<file path="src/rtl/mlp_seq_classifier.sv">
// Sequential two-layer MLP classifier: one MAC per cycle through the hidden layer,
// then the output layer, with a running argmax over the ReLU'd class scores.
module mlp_seq_classifier #(
  parameter int N_IN   = 6,
  parameter int IN_W   = 4,
  parameter int N_HID  = 3,
  parameter int N_OUT  = 3,
  parameter int WGT_W  = 8,
  parameter int ACC0_W = 12,
  parameter int ACC1_W = 19,
  parameter logic [N_HID*N_IN*WGT_W-1:0] W0 = {
    8'(81), 8'(2),  8'(3),   8'(13),  8'(4), 8'(5),
    8'(-3), 8'(-1), 8'(1),   8'(3),   8'(1), 8'(0),
    8'(35), 8'(-15), 8'(-12), 8'(3),  8'(12), 8'(-7)},
  parameter logic [N_HID*ACC0_W-1:0] B0 = {12'(-251), 12'(-127), 12'(204)},
  parameter logic [N_OUT*N_HID*WGT_W-1:0] W1 = {
    8'(47), 8'(0), 8'(-6),
    8'(19), 8'(8), 8'(-30),
    8'(-63), 8'(1), 8'(36)},
  parameter logic [N_OUT*ACC1_W-1:0] B1 = {19'(-2100), 19'(4334), 19'(-3568)},
  localparam int CLS_W = (N_OUT > 1) ? $clog2(N_OUT) : 1
) (
  input  logic                   clk,
  input  logic                   rst,
  input  logic                   in_valid,
  output logic                   in_ready,
  input  logic [N_IN*IN_W-1:0]   inp,
  output logic                   out_valid,
  input  logic                   out_ready,
  output logic [CLS_W-1:0]       out,
  output logic [ACC1_W-2:0]      out_score,
  output logic                   busy
);

  localparam int IW = $clog2(((N_IN > N_HID) ? N_IN : N_HID) + 1);
  localparam int JW = $clog2(((N_HID > N_OUT) ? N_HID : N_OUT) + 1);
  localparam int HW = ACC0_W - 1;

  typedef enum logic [1:0] {IDLE, L0, L1, DONE} state_t;
  state_t state, state_nx;

  logic [IW-1:0]              i_cnt;
  logic [JW-1:0]              j_cnt;
  logic [N_IN*IN_W-1:0]       x_reg;
  logic [N_HID*HW-1:0]        h;
  logic signed [ACC0_W-1:0]   acc0, sum0, b0_sel, p0_ext;
  logic signed [ACC1_W-1:0]   acc1, sum1, b1_sel, p1_ext;
  logic signed [IN_W+WGT_W:0] p0;
  logic signed [HW+WGT_W:0]   p1;
  logic [IN_W-1:0]            x_sel;
  logic [HW-1:0]              h_sel;
  logic signed [WGT_W-1:0]    w0_sel, w1_sel;
  logic [ACC1_W-2:0]          relu1, best_val, best_val_nx;
  logic [CLS_W-1:0]           best_idx, best_idx_nx;
  logic                       last_i0, last_j0, last_i1, last_j1;

  always_comb begin
    last_i0 = (i_cnt == IW'(N_IN - 1));
    last_j0 = (j_cnt == JW'(N_HID - 1));
    last_i1 = (i_cnt == IW'(N_HID - 1));
    last_j1 = (j_cnt == JW'(N_OUT - 1));
  end

  // Hidden layer MAC: unsigned feature times signed weight, wrapping at ACC0_W.
  always_comb begin
    x_sel  = x_reg[i_cnt*IN_W +: IN_W];
    w0_sel = W0[(j_cnt*N_IN + i_cnt)*WGT_W +: WGT_W];
    b0_sel = B0[j_cnt*ACC0_W +: ACC0_W];
    p0     = $signed({1'b0, x_sel}) * w0_sel;
    p0_ext = ACC0_W'(p0);
    sum0   = ((i_cnt == '0) ? b0_sel : acc0) + p0_ext;
  end

  // Output layer MAC on zero-extended hidden activations, wrapping at ACC1_W.
  always_comb begin
    h_sel  = h[i_cnt*HW +: HW];
    w1_sel = W1[(j_cnt*N_HID + i_cnt)*WGT_W +: WGT_W];
    b1_sel = B1[j_cnt*ACC1_W +: ACC1_W];
    p1     = $signed({1'b0, h_sel}) * w1_sel;
    p1_ext = ACC1_W'(p1);
    sum1   = ((i_cnt == '0) ? b1_sel : acc1) + p1_ext;
    relu1  = sum1[ACC1_W-1] ? '0 : sum1[ACC1_W-2:0];
  end

  // Strict greater-than keeps the lowest index on ties.
  always_comb begin
    best_val_nx = best_val;
    best_idx_nx = best_idx;
    if (j_cnt == '0 || relu1 > best_val) begin
      best_val_nx = relu1;
      best_idx_nx = CLS_W'(j_cnt);
    end
  end

  always_ff @(posedge clk) begin
    if (rst) state <= IDLE;
    else     state <= state_nx;
  end

  always_comb begin
    state_nx  = state;
    in_ready  = (state == IDLE);
    out_valid = (state == DONE);
    busy      = (state == L0) || (state == L1);
    case (state)
      IDLE: if (in_valid)            state_nx = L0;
      L0:   if (last_i0 && last_j0)  state_nx = L1;
      L1:   if (last_i1 && last_j1)  state_nx = DONE;
      DONE: if (out_ready)           state_nx = IDLE;
      default:                       state_nx = IDLE;
    endcase
  end

  always_ff @(posedge clk) begin
    if (rst) begin
      i_cnt     <= '0;
      j_cnt     <= '0;
      x_reg     <= '0;
      h         <= '0;
      acc0      <= '0;
      acc1      <= '0;
      best_val  <= '0;
      best_idx  <= '0;
      out       <= '0;
      out_score <= '0;
    end else begin
      case (state)
        IDLE: if (in_valid) begin
          x_reg <= inp;
          i_cnt <= '0;
          j_cnt <= '0;
        end
        L0: begin
          acc0 <= sum0;
          if (last_i0) begin
            h[j_cnt*HW +: HW] <= sum0[ACC0_W-1] ? '0 : sum0[HW-1:0];
            i_cnt <= '0;
            j_cnt <= last_j0 ? '0 : j_cnt + 1'b1;
          end else begin
            i_cnt <= i_cnt + 1'b1;
          end
        end
        L1: begin
          acc1 <= sum1;
          if (last_i1) begin
            best_val <= best_val_nx;
            best_idx <= best_idx_nx;
            i_cnt    <= '0;
            if (last_j1) begin
              j_cnt     <= '0;
              out       <= best_idx_nx;
              out_score <= best_val_nx;
            end else begin
              j_cnt <= j_cnt + 1'b1;
            end
          end else begin
            i_cnt <= i_cnt + 1'b1;
          end
        end
        default: ;
      endcase
    end
  end

endmodule

</file>
<file path="config.mk">
export PLATFORM = asap7
export DESIGN_NAME = mlp_seq_classifier
export DESIGN_NICKNAME = d
export VERILOG_FILES = /design/src/rtl/mlp_seq_classifier.sv
export SDC_FILE = /design/constraint.sdc
export NUM_CORES = 1
export LEC_CHECK = 0
export ABC_AREA = 1
export BUFFER_PORTS_ARGS = -buffer_cell BUFx2_ASAP7_75t_R
export CAP_MARGIN = 0
export CORE_ASPECT_RATIO = 1.25
export CORE_MARGIN = 1
export CORE_UTILIZATION = 56
export CORNER = TC
export DETAILED_ROUTE_END_ITERATION = 7
export GPL_TIMING_DRIVEN = 0
export PLACE_DENSITY_LB_ADDON = 0.15
export SLEW_MARGIN = 20
export SYNTH_ARGS = -nofsm -noshare
export SYNTH_HDL_FRONTEND = slang
export SYNTH_SLANG_ARGS = --single-unit
export TNS_END_PERCENT = 1
</file>
<file path="constraint.sdc">
# times in ps, capacitances in fF
create_clock -name clk -period 1420 [get_ports clk]
set_clock_uncertainty 20 [all_clocks]
set_input_delay 0 -clock clk [delete_from_list [all_inputs] [get_ports clk]]
set_output_delay 0 -clock clk [all_outputs]
set_load 5 [all_outputs]
</file>
==> results of run 1 <==
==> final cells by class <==
cell class | count | area (um2) | share of cell area
tap | 154 | 4.491 | 0.01994
timing repair buffer | 187 | 14.10 | 0.06262
sequential | 135 | 39.37 | 0.1748
clock inverter | 14 | 2.829 | 0.01256
multi-input combinational | 1167 | 138.3 | 0.6143
buffer | 87 | 8.019 | 0.03561
clock buffer | 18 | 3.441 | 0.01528
inverter | 329 | 14.61 | 0.06488
==> synth_stat cells, types with 17 or more instances <==
library cell	number
AND3x1	44
DFFHQNx1	135
INVx1	320
AND2x2	80
FAx1	84
AOI21x1	127
XNOR2x2	22
OAI21x1	75
OA211x2	35
OR4x1	17
NAND2x2	30
NAND2x1	123
NAND3x2	19
BUFx2	72
XOR2x2	86
NAND3x1	18
AO21x1	164
OA21x2	42
NOR2x1	114
==> through the flow <==
stage                     instances  setup TNS, ps  instance area, um2
final                          2091              0               225.2
after global placement         1922          -4026               208.1
after global routing           2091         -31.52               225.2
after detailed placement       1922          -4598               208.1
after floorplan                1719              0               200.1
after CTS                      2076              0               223.6
==> cells by family (layout without fill, tap and decap cells) <==
group | Yosys count | count (layout) | share of synthesized area
buf+inv | 417 | 635 | 0.1128
fa+ha+maj | 90 | 90 | 0.08964
simple gates | 488 | 488 | 0.2563
flops | 135 | 135 | 0.1968
compound gates | 480 | 480 | 0.2570
xor+xnor | 109 | 109 | 0.08745
==> worst max-delay path, delay by kind of cell (launching register included) <==
| kind | cells | cell delay (ps) |
|---|---|---|
| flip-flops | 1 | 58 |
| adder cells (fa/ha/maj) | 7 | 293 |
| AND/OR/NAND/NOR | 17 | 357 |
| XOR/XNOR | 5 | 181 |
| buffers and inverters | 12 | 272 |
| AO/OA/AOI/OAI | 6 | 138 |
==> path summary, 6_finish.rpt <==
path / startpoint / to / slack (ps)
setup / recovery: j_cnt[1] / best_val[7] / 56
hold / removal: inp[14] / x_reg[14] / 2
setup reg to reg: j_cnt[1] / best_val[7] / 56
hold reg to reg: acc0[3] / acc0[3] / 33
==> repair_timing <==
item,in CTS,in global routing
setup buffers,8,16
hold buffers,114,0
hold endpoints to repair,91,0
gates resized for setup,5,5
pin swaps,4,15
endpoints found under the setup margin,40,40
==> per-layer routing <==
metal / vias up / wire length, um / track usage
M7: - / 0 / 0
M6: 0 / 0 / 0
M5: 0 / 106 / 0.02378
M4: 89 / 280 / 0.01686
M3: 656 / 2607 / 0.3095
M2: 8243 / 1426 / 0.2401
M1: 5678 / - / -
==> impl_metrics.tcl, run 1 <==
set metrics [dict create \
    cp_slowest_stage_delay_ps 59 \
    syn2layout_area_growth_pct 12.54 \
    grt.total_usage 0.1240 \
    cts_sinks 135 \
    synth_area_leaders "DFFHQNx1 20%, FAx1 8.6%, AOI21x1 7.4%" \
    vias 14670 \
    status "complete, no violations" \
    max_freq_mhz 733.0 \
    tightest_slew_ps 91.25 \
    clk_latency_ps 92 \
    setup_viol 0 \
    drc 0 \
    syn_area_um2 200.1 \
    ys.flop_type "DFFHQNx1" \
    fp.dieH_um 23.13 \
    layout_common_cells "318 x INVx1, 233 x BUFx2, 164 x AO21x1, 135 x DFFHQNx1, 127 x AOI21x1" \
    clkTransAtPathRegs_ps 23 \
    grt_pass1_wl_mm 6.954 \
    die-area_um2 437.3 \
    dr.pass1.iters 4 \
    cap_violations 0 \
    gp_congestion 0.6210 \
    syn_area_per_cell_um2 0.1164 \
    largest_reg_flops 33 \
    ios 51 \
    avgRoutedWirePerCell_um 2.114 \
    cts.path.max_buffers 2 \
    start_util 0.5712 \
    cts_made_buffers 17 \
    drive_gt1_frac 0.3438 \
    start_kind "flip-flop" \
    ys_types 41 \
    final_nets 2036 \
    wirelength_mm 4.421 \
    maxSlewHeadroom 0.7148 \
    io_buffers 49 \
    diodes 0 \
    grt_pass1_vias 14120 \
    hold_path.class "input port to flip-flop" \
    worst-r2r-cell-count 47 \
    criticalPathCategory "flip-flop to flip-flop" \
    end_kind "flip-flop" \
    async_flop_share 0 \
    dpl.hpwl_mm 3.556 \
    synth_top_cell_area_share 0.1968 \
    cp_max_fo 10 \
    ys_warn_count 1 \
    layout_worst_path_cycle_share 0.9607 \
    core_area_um2 350.3 \
    grt-ovfl-total 0 \
    num_rows 77 \
    whs_ps 1.748 \
    fin_crit_ps 1364 \
    layout_commonest_cell "INVx1" \
    ant_nets 0 \
    post-place-ws_ps -117.2 \
    setup_ws_ps 55.76 \
    fp.dieW_um 18.91 \
    cts-root-buf "BUFx4" \
    final_max_slew_viol_count 0 \
    finalHoldViolations 0 \
    worstPathRequired_ps 1468 \
    cts_tree "built" \
    critPathArrivalTime_ps 1412 \
    final_util 0.6428 \
    syn_nets 1831 \
    drtIter0Drc 265 \
    synth_seq_cells 135 \
    synth_seq_area_share 0.1968 \
    htree_levels 4 \
    critical-path-slowest-cell "FAx1" \
    grt_max_degree 17 \
    fillers 1968 \
    min_path_cells 7 \
    synth_largest_area_cell "DFFHQNx1" \
    via_per_inst 7.014 \
    synthesis.instances 1719 \
]
Power of run 1 is left out: the tool's default activity adds up to more than one toggle a clock period on the data nets, which glitch-free logic cannot reach.
==> run 2, diff against run 1 <==
Clock period 1420 ps to 1620 ps, I/O delays scaled along.
==> run 2 against run 1 <==
- count of clock-buffer cells in the layout stayed put
- utilization decreased by 0.70 points
- first-iteration DRC count rose by 2.3%
- routed wire length fell by 0.45%
==> impl_metrics.tcl, run 2 (synthesis results as in run 1) <==
set metrics [dict create \
    status "complete, no violations" \
    vias 14540 \
    cts.path.max_buffers 2 \
    drive_gt1_frac 0.3339 \
    finalHoldViolations 0 \
    cts-root-buf "BUFx4" \
    reg2reg_to "best_val[7]" \
    fin_crit_ps 1545 \
    criticalPathCategory "flip-flop to flip-flop" \
    layout_worst_path_cycle_share 0.9540 \
    final_nets 2013 \
    r2r_slack_ps 75 \
    maxSlewHeadroom 0.6386 \
    start_kind "flip-flop" \
    grt_pass1_vias 14060 \
    grt.total_usage 0.1238 \
    drtIter0Drc 271 \
    cts_resized 0 \
    final_max_slew_viol_count 0 \
    cp_max_fo 10 \
    wl_m2_mm 1.424 \
    gp_congestion 0.6210 \
    dr.pass1.iters 4 \
    grt_max_degree 17 \
    clk_latency_ps 91 \
    num_rows 77 \
    clkTransAtPathRegs_ps 22 \
    worstPathRequired_ps 1668 \
    hold_path.class "input port to flip-flop" \
    min_path_cells 7 \
    cap_violations 0 \
    fp.dieH_um 23.13 \
    r2r-start "j_cnt[1]" \
    cts_made_buffers 17 \
    die-area_um2 437.3 \
    critical-path-slowest-cell "FAx1" \
    grt_pass1_wl_mm 6.941 \
    cts_tree "built" \
    worst-r2r-cell-count 48 \
    start_util 0.5712 \
    via_per_inst 7.031 \
    path_delay_family "simple AND/OR/NAND/NOR gates" \
    cts_setup_buffers 0 \
    diodes 0 \
    fp.dieW_um 18.91 \
    worst-path-buf-inv 13 \
    whs_endpoint "x_reg[14]" \
    wirelength_mm 4.401 \
    core_area_um2 350.3 \
    largest_reg_flops 33 \
    cts_sinks 135 \
    tightest_slew_ps 115.6 \
    critPathArrivalTime_ps 1594 \
    syn2layout_area_growth_pct 11.32 \
    ant_nets 0 \
    max_freq_mhz 647.0 \
    end_kind "flip-flop" \
    tns_ps 0 \
    hp-start "inp[14]" \
    htree_levels 4 \
    grt_setup_unrepaired "false" \
    dr_wl_m4_um 280 \
    layout_commonest_cell "INVx1" \
    drc 0 \
    cp_slowest_stage_delay_ps 96 \
    layout_common_cells "320 x INVx1, 236 x BUFx2, 164 x AO21x1, 135 x DFFHQNx1, 127 x AOI21x1" \
    ios 51 \
    grt-ovfl-total 0 \
    avgRoutedWirePerCell_um 2.128 \
    m3WireLength_mm 2.573 \
    setup_viol 0 \
    dpl.hpwl_mm 3.556 \
    io_buffers 49 \
]
-- run 2: changes by cell type in the layout (fill, tap and decap cells not counted) --
cell and change:
INVx1 +2, AND2x4 -1, BUFx6f -2, BUFx3 -22
INVx3 -1, NOR2x2 -2, BUFx4f -1, BUFx5 -1
INVx2 -1, BUFx2 +3, NOR2x1 +2, AND2x2 +1
-- run 2: area by class of cell --
class / count / area, um2
plain buffers: 88 / 8.004
clock buffers: 18 / 3.441
clock inverters: 14 / 2.829
fillers: 1972 / 127.6
inverters: 329 / 14.57
multi-input cells: 1167 / 138.1
flip-flops and latches: 135 / 39.37
well taps: 154 / 4.491
repair buffers: 163 / 11.88
-- run 2: per-stage QoR --
| step | hold WS [ps] | util | setup WS [ps] | area (um2) | cells |
|---|---|---|---|---|---|
| floorplan | 4.662 | - | 223.2 | 200.1 | 1719 |
| global placement | 21.39 | 0.5942 | 96.58 | 208.1 | 1922 |
| detailed placement | 22.04 | 0.5942 | 82.77 | 208.1 | 1922 |
| CTS | 1.634 | 0.6358 | 77.84 | 222.7 | 2068 |
| global route | 2.432 | 0.6358 | 8.161 | 222.7 | 2068 |
| finish | 2.602 | 0.6358 | 74.50 | 222.7 | 2068 |
-- run 2: layer usage --
layer  up-vias  part of all wire  global-route usage
M5           2             0.027             0.02378
M6           2                 0                   0
M7           -           0.00045                   0
M3         645              0.58              0.3090
M4          95             0.064             0.01721
M2        8167              0.32              0.2394
M1        5630                 -                   -
-- run 2: tightest hold or removal path: stages --
cell     delay, ps
BUFx2           13
BUFx2           16
BUFx2           16
OR4x1           14
BUFx2           16
OA211x2         21
BUFx2           17
-- run 2: worst max-delay path by stage --
stage	start	cells past startpoint	slack [ps]	endpoint
2_1_floorplan	j_cnt[1]	46	223	best_val[7]
3_3_place_gp	j_cnt[1]	46	97	best_val[7]
3_5_place_dp	j_cnt[1]	46	83	best_val[10]
4_1_cts	j_cnt[1]	46	78	best_val[7]
5_1_grt	j_cnt[1]	48	8	best_val[5]
6_report	j_cnt[1]	48	75	best_val[7]
-- run 2: repair_timing --
action | 4_1_cts | 5_1_grt
hold endpoints to repair | 91 | 0
setup endpoints to repair | 0 | 0
hold buffers | 114 | 0
Power of run 2 is left out for the same reason.
==> run 3, diff against run 2 <==
Settings changed: CORE_UTILIZATION 56 to 60.
==> run 3 against run 2 <==
- critical path depth is 2 lower
- sequential share of layout area is 0.080 points lower
- first-iteration DRC count is 5.2% higher
- register-to-register slack better by 12 ps
- fmax is 0.81% higher
- via count is 0.79% lower
- critical endpoint is now out_score[13]
==> impl_metrics.tcl, run 3 (synthesis results as in run 1) <==
set metrics [dict create \
    fillers 1795 \
    cts_setup_buffers 0 \
    fp.dieW_um 18.33 \
    register_area_um2 39.37 \
    final_nets 2012 \
    vias 14430 \
    fp.dieH_um 22.42 \
    ios 51 \
    criticalPathCategory "flip-flop to flip-flop" \
    clkTransAtPathRegs_ps 18 \
    grt_max_degree 18 \
    final_cell_area_um2 223.7 \
    syn2layout_area_growth_pct 11.82 \
    grt_pass1_wl_mm 6.961 \
    cts_tree "built" \
    cts_sinks 135 \
    start_util 0.6078 \
    num_rows 75 \
    layout_worst_path_cycle_share 0.9464 \
    clk_latency_ps 89 \
    cts.path.max_buffers 2 \
    place_area_um2 208.0 \
    end_kind "flip-flop" \
    ant_nets 0 \
    grt-ovfl-total 0 \
    cp_max_fo 10 \
    whs_ps 6.133 \
    critical-path-slowest-cell "FAx1" \
    layout_commonest_cell "INVx1" \
    avgRoutedWirePerCell_um 2.127 \
    htree_levels 4 \
    wirelength_mm 4.389 \
    wl_m2_mm 1.354 \
    cts-root-buf "BUFx4" \
    die-area_um2 410.9 \
    start_kind "flip-flop" \
    tightest_slew_ps 116.0 \
    fin_crit_ps 1533 \
    dr_wl_m4_um 321 \
    max_freq_mhz 652.3 \
    status "complete, no violations" \
    grt_pass1_vias 14150 \
    layout_common_cells "320 x INVx1, 234 x BUFx2, 164 x AO21x1, 135 x DFFHQNx1, 127 x AOI21x1" \
    grt.total_usage 0.1309 \
    hold_path.class "input port to flip-flop" \
    dpl.hpwl_mm 3.497 \
    setup_viol 0 \
    tns_ps 0 \
    cap_violations 0 \
    cp_slowest_stage_delay_ps 96 \
    multi_input_area_um2 138.1 \
    finalHoldViolations 0 \
    maxSlewHeadroom 0.6375 \
    gp_congestion 0.6403 \
    dr.pass1.iters 4 \
    critPathArrivalTime_ps 1584 \
    grt_setup_unrepaired "false" \
    cts_made_buffers 17 \
    largest_reg_flops 33 \
    via_per_inst 6.993 \
    diodes 0 \
    worstPathRequired_ps 1671 \
    dpl.cell_count 1918 \
    m3WireLength_mm 2.576 \
    drive_gt1_frac 0.3335 \
    drtIter0Drc 285 \
    final_cell_count_no_fill 2063 \
    io_buffers 49 \
    drc 0 \
    final_max_slew_viol_count 0 \
    cts_resized 0 \
    core_area_um2 329.1 \
]
==> run 3: cell types whose count changed in the layout (fill, tap and decap cells not counted) <==
cell,delta
INVx3,-2
INVx8,+1
CKINVDCx10,+2
CKINVDCx6p67,+1
BUFx2,-2
INVx5,-1
CKINVDCx5p33,-2
INVx6,-1
CKINVDCx8,+2
BUFx24,+1
==> run 3: area by class of cell <==
cell class / instances / share of cell area
multi-input cells: 1167 / 0.6174
repair buffers: 162 / 0.05279
well taps: 150 / 0.01955
inverters: 329 / 0.06511
clock buffers: 18 / 0.01701
clock inverters: 14 / 0.01636
plain buffers: 88 / 0.03578
flip-flops and latches: 135 / 0.1760
==> run 3: path summary, 6_finish.rpt <==
| path | startpoint | to | slack [ps] | cells after the start |
|---|---|---|---|---|
| setup / recovery | j_cnt[1] | out_score[13] | 87 | 46 |
| hold reg to reg | acc1[5] | acc1[5] | 34 | 1 |
| setup reg to reg | j_cnt[1] | out_score[13] | 87 | 46 |
| hold / removal | in_valid | i_cnt[2] | 6 | 7 |
==> run 3: per-stage QoR <==
stage,setup slack [ps],utilization
final,86.89,0.6797
after global routing,16.88,0.6797
after CTS,87.45,0.6797
after detailed placement,88.64,0.6320
after global placement,101.9,0.6320
after floorplan,223.2,-
==> run 3: worst max-delay path, delay by kind of cell, from the launching register on <==
kind,cells,cell delay (ps)
AOI/OAI and AO/OA,7,190
xor gates and xnor gates,1,37
adders and majority gates,7,367
buffers and inverters,12,368
DFF,1,67
and+or+nand+nor,19,448
==> run 3: repair_timing <==
| action | CTS | global route |
|---|---|---|
| hold buffers | 113 | 0 |
| setup endpoints to repair | 0 | 0 |
| hold endpoints to repair | 85 | 0 |
==> run 3: metal layers <==
metal  vias to the layer above  global-route usage  share of wire
M6                           2                   0              0
M7                           -                   0              0
M4                         107             0.02064          0.073
M2                        7977              0.2517           0.31
M1                        5633                   -              -
M5                           2             0.02848          0.031
M3                         705              0.3227           0.59
Power of run 3 is left out for the same reason.
